--- config.mk ---
export PLATFORM = asap7
export DESIGN_NAME = fifo_flag_gen
export DESIGN_NICKNAME = d
export VERILOG_FILES = /design/src/rtl/fifo_flag_gen_pkg.sv /design/src/rtl/fifo_flag_gen_level_calc.sv /design/src/rtl/fifo_flag_gen.sv
export SDC_FILE = /design/constraint.sdc
export NUM_CORES = 1
export LEC_CHECK = 0
export ABC_CLOCK_PERIOD_IN_PS = 540
export BUFFER_PORTS_ARGS = -buffer_cell BUFx4_ASAP7_75t_R
export CAP_MARGIN = 20
export CORE_MARGIN = 1.2
export CORE_UTILIZATION = 40
export CORNER = WC
export CTS_CLUSTER_DIAMETER = 20
export CTS_CLUSTER_SIZE = 40
export DETAILED_ROUTE_END_ITERATION = 8
export MAX_ROUTING_LAYER = M5
export SLEW_MARGIN = 40
export SYNTH_ARGS = -nofsm -noshare
export SYNTH_HDL_FRONTEND = slang
export SYNTH_SLANG_ARGS = --single-unit
export TNS_END_PERCENT = 100
--- constraint.sdc ---
# times in ps, capacitances in fF
create_clock -name clk -period 540 [get_ports clk]
set_input_delay 54 -clock clk [delete_from_list [all_inputs] [get_ports clk]]
set_output_delay 54 -clock clk [all_outputs]
set_load 2 [all_outputs]
--- src/rtl/fifo_flag_gen_pkg.sv ---
// Shared constants and types for the FIFO status-flag generator.
// Holds the default address width, depth derivation, level width and
// the reset-time almost-full / almost-empty thresholds.
package fifo_flag_gen_pkg;

  localparam int unsigned FLAG_ADDR_W     = 4;
  localparam int unsigned FLAG_DEPTH      = 32'd1 << FLAG_ADDR_W;
  localparam int unsigned FLAG_LVL_W      = FLAG_ADDR_W + 1;
  localparam int unsigned FLAG_AF_DEFAULT = FLAG_DEPTH - 2;
  localparam int unsigned FLAG_AE_DEFAULT = 2;

  // Fill-state flags, all decoded from the same next-level value.
  typedef struct packed {
    logic full;
    logic empty;
    logic half;
    logic almost_full;
    logic almost_empty;
    logic healthy;
  } fill_flags_t;

  // Flag pattern held while reset is asserted.
  localparam fill_flags_t FLAGS_RST = '{
    full:         1'b0,
    empty:        1'b1,
    half:         1'b0,
    almost_full:  1'b0,
    almost_empty: 1'b1,
    healthy:      1'b0
  };

  // FIFO depth for a given address width.
  function automatic int unsigned depth_of(input int unsigned aw);
    return 32'd1 << aw;
  endfunction

endpackage

--- src/rtl/fifo_flag_gen_level_calc.sv ---
// fifo_level_calc: combinational next fill level from the binary
// write/read pointers (wrap bit in the MSB). A difference larger than
// DEPTH can only come from corrupted pointers; it is saturated to DEPTH
// and reported on o_illegal.
module fifo_level_calc
  import fifo_flag_gen_pkg::*;
#(
  parameter int unsigned ADDR_W = FLAG_ADDR_W
) (
  input  logic [ADDR_W:0] i_wr_ptr,
  input  logic [ADDR_W:0] i_rd_ptr,
  output logic [ADDR_W:0] o_level,
  output logic            o_illegal
);

  localparam int unsigned LW    = ADDR_W + 1;
  localparam int unsigned DEPTH = depth_of(ADDR_W);

  logic [ADDR_W:0] w_diff;

  // Modulo-2^(ADDR_W+1) subtraction handles pointer wrap naturally.
  always_comb begin
    w_diff    = i_wr_ptr - i_rd_ptr;
    o_illegal = (w_diff > LW'(DEPTH));
    o_level   = o_illegal ? LW'(DEPTH) : w_diff;
  end

endmodule

--- src/rtl/fifo_flag_gen.sv ---
// fifo_flag_gen: registered fill level, fill-state flags, programmable
// almost thresholds and sticky overflow/underflow error bits for the FIFO.
// Optional build macro: FLAG_PEAK_EN adds the peak_level high-water mark.
module fifo_flag_gen
  import fifo_flag_gen_pkg::*;
#(
  parameter int unsigned ADDR_W     = FLAG_ADDR_W,
  parameter int unsigned AF_DEFAULT = depth_of(ADDR_W) - 2,
  parameter int unsigned AE_DEFAULT = FLAG_AE_DEFAULT
) (
  input  logic            clk,
  input  logic            reset,
  input  logic [ADDR_W:0] b_wr_ptr,
  input  logic [ADDR_W:0] b_rd_ptr,
  input  logic            wr_req,
  input  logic            rd_req,
  input  logic            thr_load,
  input  logic [ADDR_W:0] af_thresh,
  input  logic [ADDR_W:0] ae_thresh,
  input  logic            clr_err,
  output logic [ADDR_W:0] level,
  output logic            f_full,
  output logic            f_empty,
  output logic            f_half,
  output logic            f_almost_full,
  output logic            f_almost_empty,
  output logic            f_healthy,
  output logic            f_overflow,
  output logic            f_underflow
`ifdef FLAG_PEAK_EN
  ,
  output logic [ADDR_W:0] peak_level
`endif
);

  localparam int unsigned LW    = ADDR_W + 1;
  localparam int unsigned DEPTH = depth_of(ADDR_W);

  logic [ADDR_W:0] w_lvl_nxt;
  logic            w_illegal;
  fill_flags_t     w_flags_nxt;
  logic            w_ovf_set;
  logic            w_unf_set;

  logic [ADDR_W:0] r_level;
  fill_flags_t     r_flags;
  logic [ADDR_W:0] r_af;
  logic [ADDR_W:0] r_ae;
  logic            r_ovf;
  logic            r_unf;

  fifo_level_calc #(
    .ADDR_W (ADDR_W)
  ) u_level_calc (
    .i_wr_ptr  (b_wr_ptr),
    .i_rd_ptr  (b_rd_ptr),
    .o_level   (w_lvl_nxt),
    .o_illegal (w_illegal)
  );

  // Decode every flag from the next level so they register together with it.
  always_comb begin
    w_flags_nxt              = '0;
    w_flags_nxt.full         = (w_lvl_nxt == LW'(DEPTH));
    w_flags_nxt.empty        = (w_lvl_nxt == '0);
    w_flags_nxt.half         = (w_lvl_nxt >= LW'(DEPTH / 2));
    w_flags_nxt.almost_full  = (w_lvl_nxt >= r_af);
    w_flags_nxt.almost_empty = (w_lvl_nxt <= r_ae);
    w_flags_nxt.healthy      = !(w_flags_nxt.full | w_flags_nxt.empty |
                                 w_flags_nxt.almost_full |
                                 w_flags_nxt.almost_empty);
  end

  // Error set conditions use the registered full/empty state the requester saw.
  always_comb begin
    w_ovf_set = w_illegal | (wr_req & ~rd_req & r_flags.full);
    w_unf_set = rd_req & r_flags.empty;
  end

  // Level, flags and thresholds; a new threshold affects flags from the next edge.
  always_ff @(posedge clk) begin
    if (reset) begin
      r_level <= '0;
      r_flags <= FLAGS_RST;
      r_af    <= LW'(AF_DEFAULT);
      r_ae    <= LW'(AE_DEFAULT);
    end else begin
      r_level <= w_lvl_nxt;
      r_flags <= w_flags_nxt;
      if (thr_load) begin
        r_af <= af_thresh;
        r_ae <= ae_thresh;
      end
    end
  end

  // Sticky error bits; a set in the same cycle as clr_err takes priority.
  always_ff @(posedge clk) begin
    if (reset) begin
      r_ovf <= 1'b0;
      r_unf <= 1'b0;
    end else begin
      r_ovf <= w_ovf_set | (r_ovf & ~clr_err);
      r_unf <= w_unf_set | (r_unf & ~clr_err);
    end
  end

`ifdef FLAG_PEAK_EN
  logic [ADDR_W:0] r_peak;
  logic [ADDR_W:0] w_peak_nxt;

  // High-water mark; clr_err restarts tracking from the incoming level.
  always_comb begin
    w_peak_nxt = r_peak;
    if (clr_err) begin
      w_peak_nxt = w_lvl_nxt;
    end else if (w_lvl_nxt > r_peak) begin
      w_peak_nxt = w_lvl_nxt;
    end
  end

  // Peak register.
  always_ff @(posedge clk) begin
    if (reset) begin
      r_peak <= '0;
    end else begin
      r_peak <= w_peak_nxt;
    end
  end

  assign peak_level = r_peak;
`endif

  assign level          = r_level;
  assign f_full         = r_flags.full;
  assign f_empty        = r_flags.empty;
  assign f_half         = r_flags.half;
  assign f_almost_full  = r_flags.almost_full;
  assign f_almost_empty = r_flags.almost_empty;
  assign f_healthy      = r_flags.healthy;
  assign f_overflow     = r_ovf;
  assign f_underflow    = r_unf;

endmodule

### Word level (Yosys, flattened, before mapping)

Index checks and enable logic that the tools add are counted.
W data, S select, Z words.

* input port bits: 26
* word-level logic and storage cells: 33
* output and inout bits: 13
* register bits: 23

* bitwise gates (word level): 13
* reductions and logical operators: 2
* add/subtract/negate cells: 1
* multiplexer cells: 1
* magnitude comparators: 4
* equal/unequal tests: 1

Operator list (count)
* $or A1 B1 Y1: 6
* $and A1 B1 Y1: 5
* $eq A5 B5 Y1 const B: 1
* $ge A5 B4 Y1 const B: 1
* $ge A5 B5 Y1: 1
* $gt A5 B5 Y1 const B: 1
* $le A5 B5 Y1: 1
* $logic_not A5 Y1: 1
* $mux W5: 1
* $sub A5 B5 Y5: 1
* $not A1 Y1: 2
* $logic_not A1 Y1: 1

### Longest topological paths before layout

Gate-level depths: netlist of the first run.

* depth after elaboration: 8
* depth in mapped cells: 11
* depth with buffers taken out: 10

### Hierarchy

Synthesis of the first run repeated with hierarchy kept, for this count alone.

* cell total of the unflattened synthesis: 133
* area, all modules: 17.306 sq um

Modules (own cells, without submodules)
* fifo_flag_gen: area each 14.288 sq um, seq. area each 6.707 sq um, cells each 106, times used 1
* fifo_level_calc: area each 3.018 sq um, seq. area each 0.000 sq um, cells each 27, times used 1

### Worst setup path after synthesis of the first run

No wires, ideal clock.

* path type: in2reg
* start: input port b_rd_ptr[0]
* end: register r_flags, in the netlist f_almost_full
* setup slack: 29.7 ps
* data required time: 510.9 ps
* buffers on the path: 1
* cell stages on the path: 11
* library setup time: 29.1 ps
* arrival time: 481.2 ps
* path through: INVx1 NOR2x1 FAx1 INVx2 OA22x2 AO221x1 BUFx6f NAND2x2 AO211x2 AO211x2 AND3x2

* cells in the longest elaborated chain, start to end: 4

Ends and longest elaborated chain
* start: declaration: line fifo_flag_gen.sv:14 `input logic [ADDR_W:0] b_rd_ptr,`
* $sub A5 B5 Y5 *: line fifo_flag_gen_level_calc.sv:23 `w_diff = i_wr_ptr - i_rd_ptr;`
* $gt A5 B5 Y1: line fifo_flag_gen_level_calc.sv:24 `o_illegal = (w_diff > LW'(DEPTH));`
* $mux W5 *: line fifo_flag_gen_level_calc.sv:25 `o_level = o_illegal ? LW'(DEPTH) : w_diff;`
* $ge A5 B5 Y1 *: line fifo_flag_gen.sv:67 `w_flags_nxt.almost_full = (w_lvl_nxt >= r_af);`
* end signal: assignment: line fifo_flag_gen.sv:89 `r_flags <= w_flags_nxt;`
* end: declaration: line fifo_flag_gen.sv:46 `fill_flags_t r_flags;`

Mark *: on every way between the ends. The rest lies on a longest branch, timed or not.
A chain may end at the register's enable or synchronous reset.

### Worst setup path in the final report of the first run

* start: input port b_rd_ptr[0]
* end: register r_flags, in the netlist f_healthy

* cells in the longest elaborated chain, start to end: 8
* elaborated cells between the ends (all ways): 11
* those cells by class: add/sub (1); order compare (3); eq/ne (1); mux (1); bitwise (3); reduce/logical (2)

Ends and longest elaborated chain
* $sub A5 B5 Y5 *: line fifo_flag_gen_level_calc.sv:23
* $gt A5 B5 Y1: line fifo_flag_gen_level_calc.sv:24
* $mux W5 *: line fifo_flag_gen_level_calc.sv:25
* branches (longest 3 deep; another with $ge A5 B5 Y1)
* $or A1 B1 Y1 *: line fifo_flag_gen.sv:70 `w_flags_nxt.almost_full |`
* $logic_not A1 Y1 *: line fifo_flag_gen.sv:69 `w_flags_nxt.healthy = !(w_flags_nxt.full | w_flags_nxt.empty |`

Mark *: on every way between the ends.

==> reports/metrics.yaml, run 1 <==
status: "completed"
clock_tree.htree_level_count: 1
maxSlewViolCount: 0
coreArea_sq_um: 47.4
via_per_inst: 5.69
cts_resized: 0
postLayoutCoreUtil_pct: 53.6
cts_buffers: 3
clk_latency_ps: 71
initial_utilization_pct: 42.1
synth_area_leaders: "DFFHQNx1, INVx1, NAND2x1, OA211x2, AO21x1"
nNetsFinal: 227
r2r_slack_ps: 161
preCtsSetupSlack_ps: -3.68
cts_hold_buf: 0
fin_setup_tns_ps: 0
syn_avg_cell_area_sq_um: 0.126
fin_crit_sh_pct: 85.8
cp.required_ps: 590
skew_ps: 5.19
gr-total-overflow: 0
min_period_ps: 463
finalHoldViolations: 0
ys_seq_area_share_pct: 32.1
startpoint_type: "input pin"
track_usage_pct: 6.60
firstDrtPassIters: 2
setup_ws_ps: 76.5
die-area_sq_um: 89.5
p_leak_nw: 285
boundaryPins: 39
route.detailed.drc: 0
io_buffers: 38
hold_depth: 2
synth_seq_cells: 22
syn_area_sq_um: 20.0
hold_ws_ps: 8.17
std_cell_rows: 25
rsz0062_at_grt: "false"
syn_nets: 186
grt_pass1_vias: 1425
hpwlAfterDp_um: 303
hp-class: "input pin to flip-flop"
finalPower_mw: 0.103
cts_tree: "built"
drt_first_iter_violations: 15
instances_no_fill: 249
worstHoldStart: "reset"
place_congestion: 0.520
rr_startpoint: "r_ae[4]"
design_area_sq_um: 25.4
area_delta_synth_final_pct: 27.2
cp.arrival_ps: 513
synth_top_cell_by_area: "DFFHQNx1"
post_dp_cell_area_sq_um: 25.1
yosysWarnings: 1
clock_sinks: 22
root_buffer: "BUFx2"
die_x_um: 9.46
relSlewSlack_pct: 62.0
worstRegToRegCells: 6
dr_total_vias: 1416
path_class: "input pin to flip-flop"
cts_setup_buffers: 0
drtAntennaViolNets: 0
synth_cell_types: 37
synth-async-reset-ratio_pct: 0
end_kind: "flip-flop"
place_inst: 245
setup_viol: 0
power_density_nw_per_um2: 4040
syn_inst: 159
max_freq_ghz: 2.16
totalWireLength_um: 353
wl_per_cell_um: 1.42
synth_ff_type: "DFFHQNx1"
drive_gt1_share_pct: 47.7
r2r-end: "f_healthy"
grt_max_degree: 19
antenna_cells: 0
drv_cap: 0
grt_pass1_wl_um: 600
ir_drop_v: 0.00104
die_y_um: 9.46
cp_max_fo: 5
worstMarginPinSlew_ps: 122
filler_cell_count: 248
synth.top_cell.area_share_pct: 32.1
hold-path-endpoint: "level[0]"
path_clk_slew_ps: 61
clockBufferDepth: 2
state kept, by name, indices dropped and copies added (netlist names):
register,cells
f_overflow,1
f_healthy,1
f_almost_empty,1
r_af,5
r_ae,5
f_almost_full,1
f_underflow,1
f_empty,1
f_half,1
level,5
cell type report:
cell class	count	area [sq um]	share of cell area, %
clock inverter	1	0.0729	0.287
sequential	22	6.42	25.3
timing repair buffer	47	4.62	18.2
tap	50	1.46	5.74
clock buffer	3	0.219	0.861
multi-input combinational	96	11.3	44.4
inverter	30	1.34	5.28
synth_stat cells (2+ instances only):
cell and count:
AND2x2 7, AO21x1 9, AOI21x1 4, BUFx2 9
AO211x2 3, OR3x1 4, INVx1 29, XNOR2x1 3
AO221x1 4, MAJx2 2, OA211x2 9, BUFx6f 2
NAND2x1 12, XOR2x2 2, NOR2x1 5, OR2x2 5
OAI21x1 2, DFFHQNx1 22, OA21x2 6, AND3x1 3
cell usage in the layout (no fill, tap or decap), types with 2 or more instances in the layout:
cell / instances
BUFx4: 38
INVx1: 28
DFFHQNx1: 22
NAND2x1: 12
BUFx2: 10
AO21x1: 9
OA211x2: 9
AND2x2: 7
OA21x2: 6
NOR2x1: 5
OR2x2: 5
OR3x1: 4
AO221x1: 4
AOI21x1: 4
XNOR2x1: 3
AND3x1: 3
AO211x2: 3
INVx2: 2
MAJx2: 2
OAI21x1: 2
XOR2x2: 2
kinds of logic (layout without fill, tap and decap cells):
family / after synthesis / count (layout) / synth area share [%]
flip-flops: 22 / 22 / 32.1
XOR/XNOR: 7 / 7 / 5.92
AO/OA/AOI/OAI: 46 / 46 / 29.9
adder cells (fa/ha/maj): 3 / 3 / 2.34
buffers and inverters: 41 / 81 / 11.4
AND/OR/NAND/NOR: 40 / 40 / 18.3
worst max-delay path, cell delays in order:
cell,delay [ps]
BUFx4,35
INVx1,20
NOR2x1,22
FAx1,46
INVx2,28
OA22x2,44
AO221x1,70
BUFx3,48
AO31x2,35
MAJx2,47
OA31x2,40
AOI211x1,23
per-layer routing:
layer  global-route usage (%)  vias to the layer above  routed length [um]
M7                          -                        -                   0
M2                       11.3                      734                 146
M1                          -                      598                   -
M4                       1.61                       22                  23
M5                       1.96                        0                  18
M3                       9.84                       62                 163
M6                          -                        0                   0
where the power goes:
| group | switching (mW) | total (mW) | leakage [nW] | internal (mW) |
|---|---|---|---|---|
| registers | 0.00198 | 0.0447 | 64.8 | 0.0426 |
| clock network | 0.0118 | 0.0170 | 3.89 | 0.00516 |
| logic | 0.0179 | 0.0410 | 216 | 0.0228 |
| total | 0.0317 | 0.103 | 285 | 0.0706 |
how the worst max path moves through the flow:
stage | startpoint | endpoint | slack (ps)
after floorplan | b_rd_ptr[0] | f_almost_full | 30
after global placement | b_rd_ptr[0] | f_healthy | 2
after detailed placement | b_rd_ptr[0] | f_healthy | -4
after CTS | b_rd_ptr[0] | f_healthy | 78
after global routing | b_rd_ptr[0] | f_healthy | 66
final | b_rd_ptr[0] | f_healthy | 77
Power figures use the tool's default switching activity.
==> run 2, diff against run 1 <==
Settings changed: CORE_ASPECT_RATIO from default to 1.4.
==> reports/metrics.yaml, run 2 (synthesized netlist as in run 1, its figures left out) <==
maxSlewViolCount: 0  # unchanged
firstDrtPassIters: 3  # +1
finalPower_mw: 0.103  # +0.89%
worstRegToRegCells: 6  # unchanged
grtUsagem3_pct: 11.5  # +1.7 points
cp.required_ps: 592  # +2 ps
hpwlAfterDp_um: 317  # +4.8%
slowest_delay_ps: 71  # about the same
worstMarginPinSlew_ps: 129  # +7.58 ps
status: "completed"
rsz0062_at_grt: "false"
end_kind: "flip-flop"
clock_tree.htree_level_count: 1  # unchanged
cp_max_fo: 5  # unchanged
track_usage_pct: 6.90  # +0.30 points
cp.arrival_ps: 524  # +10 ps
path_class: "input pin to flip-flop"
drtAntennaViolNets: 0  # unchanged
dr_total_vias: 1390  # -1.8%
coreArea_sq_um: 47.7  # +0.62%
mostFrequentLayoutCell: "BUFx4"
place_inst: 256  # +4.5%
hp-class: "input pin to flip-flop"
startpoint_type: "input pin"
layout_common_cells: "BUFx4, INVx1, DFFHQNx1"
via_per_inst: 5.35  # -6.0%
crit_slowest_cell: "AO221x1"
rr_startpoint: "r_ae[4]"
instances_no_fill: 260  # +4.4%
drt_first_iter_violations: 30  # +15
r2r_slack_ps: 164  # +2 ps
relSlewSlack_pct: 59.7  # -2.4 points
nNetsFinal: 228  # +0.44%
m2_usage_pct: 10.3  # -1.0 points
crit_end: "f_healthy"
drv_cap: 0  # unchanged
totalWireLength_um: 369  # +4.5%
r2r-end: "f_healthy"
crit_path_cell_trace: "BUFx4 -> INVx1 -> NOR2x1 -> FAx1 -> INVx2 -> OA22x2 -> AO221x1 -> BUFx2 -> AO211x2 -> MAJx2 -> OA31x2 -> AOI211x1"
cts_resized: 0  # unchanged
pwr-share-comb_pct: 39.9  # about the same
finalHoldViolations: 0  # unchanged
p_leak_nw: 285  # +0.19%
clk_latency_ps: 73  # +2 ps
wl_per_cell_um: 1.42  # +0.11%
root_buffer: "BUFx2"
boundaryPins: 39  # unchanged
min_period_ps: 471  # +8.01 ps
path_clk_slew_ps: 64  # +3 ps
setup_viol: 0  # unchanged
postLayoutCoreUtil_pct: 54.0  # +0.41 points
clock_sinks: 22  # unchanged
max_freq_ghz: 2.12  # -1.7%
preCtsSetupSlack_ps: -16.6  # -12.9 ps
grtUsagem4_pct: 1.54  # -0.066 points
gr-total-overflow: 0  # unchanged
cts_tree: "built"
swShare_pct: 31.3  # +0.44 points
p_int_mw: 0.0708  # +0.25%
cts_hold_buf: 0  # unchanged
cts_buffers: 3  # unchanged
setup_ws_ps: 68.5  # -8.01 ps
grt_pass1_vias: 1489  # +4.5%
io_buffers: 38  # unchanged
fin_crit_sh_pct: 87.3  # +1.5 points
die_y_um: 10.8  # +14%
fin_setup_tns_ps: 0  # unchanged
clockBufferDepth: 2  # unchanged
place_congestion: 0.485  # -6.7%
ir_drop_v: 0.00209  # +100%
cts_setup_buffers: 0  # unchanged
skew_ps: 7.11  # +1.92 ps
std_cell_rows: 30  # +20%
area_delta_synth_final_pct: 29.0
power_density_nw_per_um2: 4020  # -0.48%
die-area_sq_um: 90.0  # +0.55%
route.detailed.drc: 0  # unchanged
grt_pass1_wl_um: 619  # +3.2%
pwr-share-seq_pct: 43.1  # -0.4 points
filler_cell_count: 272  # +9.7%
p_switching_mw: 0.0324  # +2.3%
die_x_um: 8.37  # -12%
initial_utilization_pct: 41.9  # -0.26 points
power.share.clock_pct: 16.9  # +0.4 points
grt_max_degree: 19  # unchanged
crit_start: "b_rd_ptr[0]"
top_usage_layer: "M3"
antenna_cells: 0  # unchanged
drive_gt1_share_pct: 48.0  # +0.26 points
[run 2: cell count changes in the layout (fill, tap and decap cells not counted)]
cell and delta:
BUFx3 -1, BUFx2 +2
[run 2: how the worst min path moves through the flow]
stage / slack, ps / cells past startpoint / startpoint / endpoint
3_3_place_gp: 97 / 2 / reset / level[1]
4_1_cts: 6 / 2 / reset / level[1]
2_1_floorplan: 75 / 2 / reset / level[0]
5_1_grt: 2 / 2 / reset / level[0]
6_report: 6 / 2 / reset / level[1]
3_5_place_dp: 98 / 2 / reset / level[1]
[run 2: stage by stage]
step                hold WS [ps]  area [sq um]
floorplan                   75.5          20.0
global placement            97.0          25.4
detailed placement          98.0          25.5
CTS                         6.29          25.7
global route                1.61          25.7
finish                      5.81          25.7
[run 2: layout make-up]
| type | count | area [sq um] | area share (%) |
|---|---|---|---|
| clock buffers | 3 | 0.219 | 0.849 |
| clock inverters | 1 | 0.0729 | 0.283 |
| inverters | 30 | 1.34 | 5.21 |
| multi-input cells | 96 | 11.3 | 43.8 |
| flip-flops and latches | 22 | 6.42 | 24.9 |
| well taps | 60 | 1.75 | 6.80 |
| repair buffers | 48 | 4.68 | 18.2 |
[run 2: critical path, delay by kind of cell]
| family | cells | cell delay (ps) |
|---|---|---|
| and+or+nand+nor | 1 | 23 |
| adders and majority gates | 2 | 91 |
| buffers and inverters | 4 | 137 |
| AOI/OAI and AO/OA | 5 | 217 |
[run 2: power by group through the flow]
| stage | Sequential (mW) | Clock, mW | Combinational [mW] |
|---|---|---|---|
| after detailed placement | 0.0462 | 0 | 0.0416 |
| after global placement | 0.0462 | 0 | 0.0412 |
| after global routing | 0.0450 | 0.0193 | 0.0434 |
| final | 0.0446 | 0.0175 | 0.0413 |
| after floorplan | 0.0460 | 0 | 0.0293 |
| after CTS | 0.0447 | 0.0178 | 0.0417 |
[run 2: metal layers]
| metal | vias up | part of all wire (%) | wire (um) |
|---|---|---|---|
| M5 | 0 | 5.4 | 20 |
| M3 | 56 | 50 | 185 |
| M7 | - | 0 | 0 |
| M4 | 22 | 6.2 | 23 |
| M1 | 599 | - | - |
| M2 | 713 | 38 | 139 |
| M6 | 0 | 0 | 0 |
==> run 3, diff against run 2 <==
Settings changed: BUFFER_PORTS_ARGS -buffer_cell BUFx4_ASAP7_75t_R to default, CTS_BUF_LIST from default to BUFx16f_ASAP7_75t_R, DONT_BUFFER_PORTS from default to 1, PLACE_DENSITY from default to 0.65.
==> reports/metrics.yaml, run 3 (synthesized netlist as in run 1, its figures left out) <==
boundaryPins: 39  # unchanged
m2_length_um: 123  # -12%
std_cell_rows: 30  # unchanged
clockBufferDepth: 2  # unchanged
cts_tree: "built"
worstRegToRegCells: 6  # unchanged
path_class: "input pin to flip-flop"
clk_latency_ps: 51  # -23 ps
totalWireLength_um: 344  # -6.8%
gr-total-overflow: 0  # unchanged
die_x_um: 8.37  # unchanged
grt_pass1_wl_um: 551  # -11%
skew_ps: 2.35  # -4.76 ps
rr_startpoint: "r_ae[4]"
root_buffer: "BUFx16f"
wl_m3_um: 164  # -11%
worstHoldStart: "reset"
end_kind: "flip-flop"
m4_length_um: 31  # +35%
layout_common_cells: "INVx1, DFFHQNx1, NAND2x1"
cp_max_fo: 9  # +4
cp.arrival_ps: 503  # -20 ps
die-area_sq_um: 90.0  # unchanged
postLayoutCoreUtil_pct: 46.4  # -7.6 points
p_leak_nw: 220  # -23%
wl_per_cell_um: 1.59  # +12%
clock_sinks: 22  # unchanged
ff_latch_area_sq_um: 6.42  # unchanged
fin_crit_sh_pct: 88.1  # +0.80 points
dr_total_vias: 1248  # -10%
grt_max_degree: 19  # unchanged
coreArea_sq_um: 47.7  # unchanged
hpwlAfterDp_um: 292  # -7.8%
filler_cell_count: 256  # -5.9%
route.detailed.drc: 0  # unchanged
max_freq_ghz: 2.10  # -0.90%
drtAntennaViolNets: 0  # unchanged
clock_tree.htree_level_count: 1  # unchanged
area_delta_synth_final_pct: 10.7
critical_path_buf_inv_count: 3  # -1
crit_path_cell_trace: "INVx1 -> NOR2x1 -> FAx1 -> INVx2 -> BUFx2 -> MAJx2 -> OAI21x1 -> AOI21x1 -> AO222x2 -> AO211x2 -> AOI211x1"
startpoint_type: "input pin"
fin_setup_tns_ps: 0  # unchanged
hp-class: "input pin to flip-flop"
setup_ws_ps: 64.2  # -4.29 ps
power_density_nw_per_um2: 5430  # +35%
slowest_delay_ps: 73  # +3 ps
worstMarginPinSlew_ps: 137  # +7.99 ps
io_buffers: 0  # -100%
via_per_inst: 5.78  # +8.1%
crit_family: "compound AO/OA/AOI/OAI gates"
hold_depth: 1  # -1
cp.required_ps: 567  # -25 ps
drv_cap: 0  # unchanged
r2r_slack_ps: 170  # +6 ps
cts_buffers: 3  # unchanged
grt_pass1_vias: 1218  # -18%
r2r-end: "f_healthy"
track_usage_pct: 6.34  # -0.56 points
hold_ws_ps: 9.68  # +3.87 ps
relSlewSlack_pct: 57.2  # -2.5 points
die_y_um: 10.8  # unchanged
cts_resized: 0  # unchanged
min_period_ps: 476  # +4.29 ps
maxSlewViolCount: 0  # unchanged
firstDrtPassIters: 4  # +1
status: "completed"
rsz0062_at_grt: "false"
multiInputGateArea_sq_um: 11.3  # unchanged
nNetsFinal: 184  # -19%
initial_utilization_pct: 41.9  # unchanged
setup_viol: 0  # unchanged
path_clk_slew_ps: 15  # -49 ps
antenna_cells: 0  # unchanged
drive_gt1_share_pct: 33.3  # -15 points
drt_first_iter_violations: 28  # -6.7%
finalHoldViolations: 0  # unchanged
crit_slowest_cell: "AO222x2"
mostFrequentLayoutCell: "INVx1"
hold-path-endpoint: "r_ae[1]"
preCtsSetupSlack_ps: 9.47  # +26.1 ps
place_congestion: 0.520  # +7.2%
ir_drop_v: 0.00342  # +63%
## run 3: per-layer routing
metal / track usage (%) / part of all wire (%)
M6: - / 0
M3: 9.94 / 48
M2: 9.43 / 36
M5: 2.34 / 7.3
M4: 2.01 / 9.0
M7: - / 0
## run 3: stage by stage
stage / cells / total power, mW / cell area (sq um)
2_1_floorplan: 159 / 0.0753 / 20.0
3_3_place_gp: 211 / 0.0764 / 21.0
3_5_place_dp: 211 / 0.0768 / 21.0
4_1_cts: 216 / 0.121 / 22.1
5_1_grt: 216 / 0.124 / 22.1
6_report: 216 / 0.120 / 22.1
## run 3: cell type report
| class | count | area share (%) |
|---|---|---|
| clock buffer | 3 | 4.35 |
| multi-input combinational | 96 | 51.0 |
| timing repair buffer | 4 | 1.39 |
| sequential | 22 | 29.0 |
| inverter | 30 | 6.07 |
| tap | 60 | 7.92 |
| clock inverter | 1 | 0.264 |
## run 3: worst max-delay path by stage
stage | startpoint | endpoint | slack, ps | cells after the start
2_1_floorplan | b_rd_ptr[0] | f_almost_full | 30 | 11
3_3_place_gp | b_rd_ptr[0] | f_almost_full | 24 | 11
3_5_place_dp | b_rd_ptr[0] | f_healthy | 9 | 11
4_1_cts | b_rd_ptr[0] | f_healthy | 66 | 11
5_1_grt | b_rd_ptr[0] | f_healthy | 45 | 11
6_report | b_rd_ptr[0] | f_healthy | 64 | 11
## run 3: what timing repair did
item | in CTS | in global routing
hold buffers | 1 | 0
endpoints found under the hold margin | 2 | 0
setup buffers | 0 | 0
setup endpoints to repair | 0 | 0
## run 3: worst register-to-register path, stage by stage (launching register included)
cell      delay, ps
DFFHQNx1        105
INVx1            31
OR3x1            46
AO221x1          45
OA211x2          54
OA31x2           46
AOI211x1         22
## run 3: power breakdown
part	internal, mW	switching, mW	leakage, nW
clock network	0.0304	0.0137	21.9
logic	0.0150	0.0155	133
registers	0.0433	0.00205	64.8
total	0.0887	0.0312	220
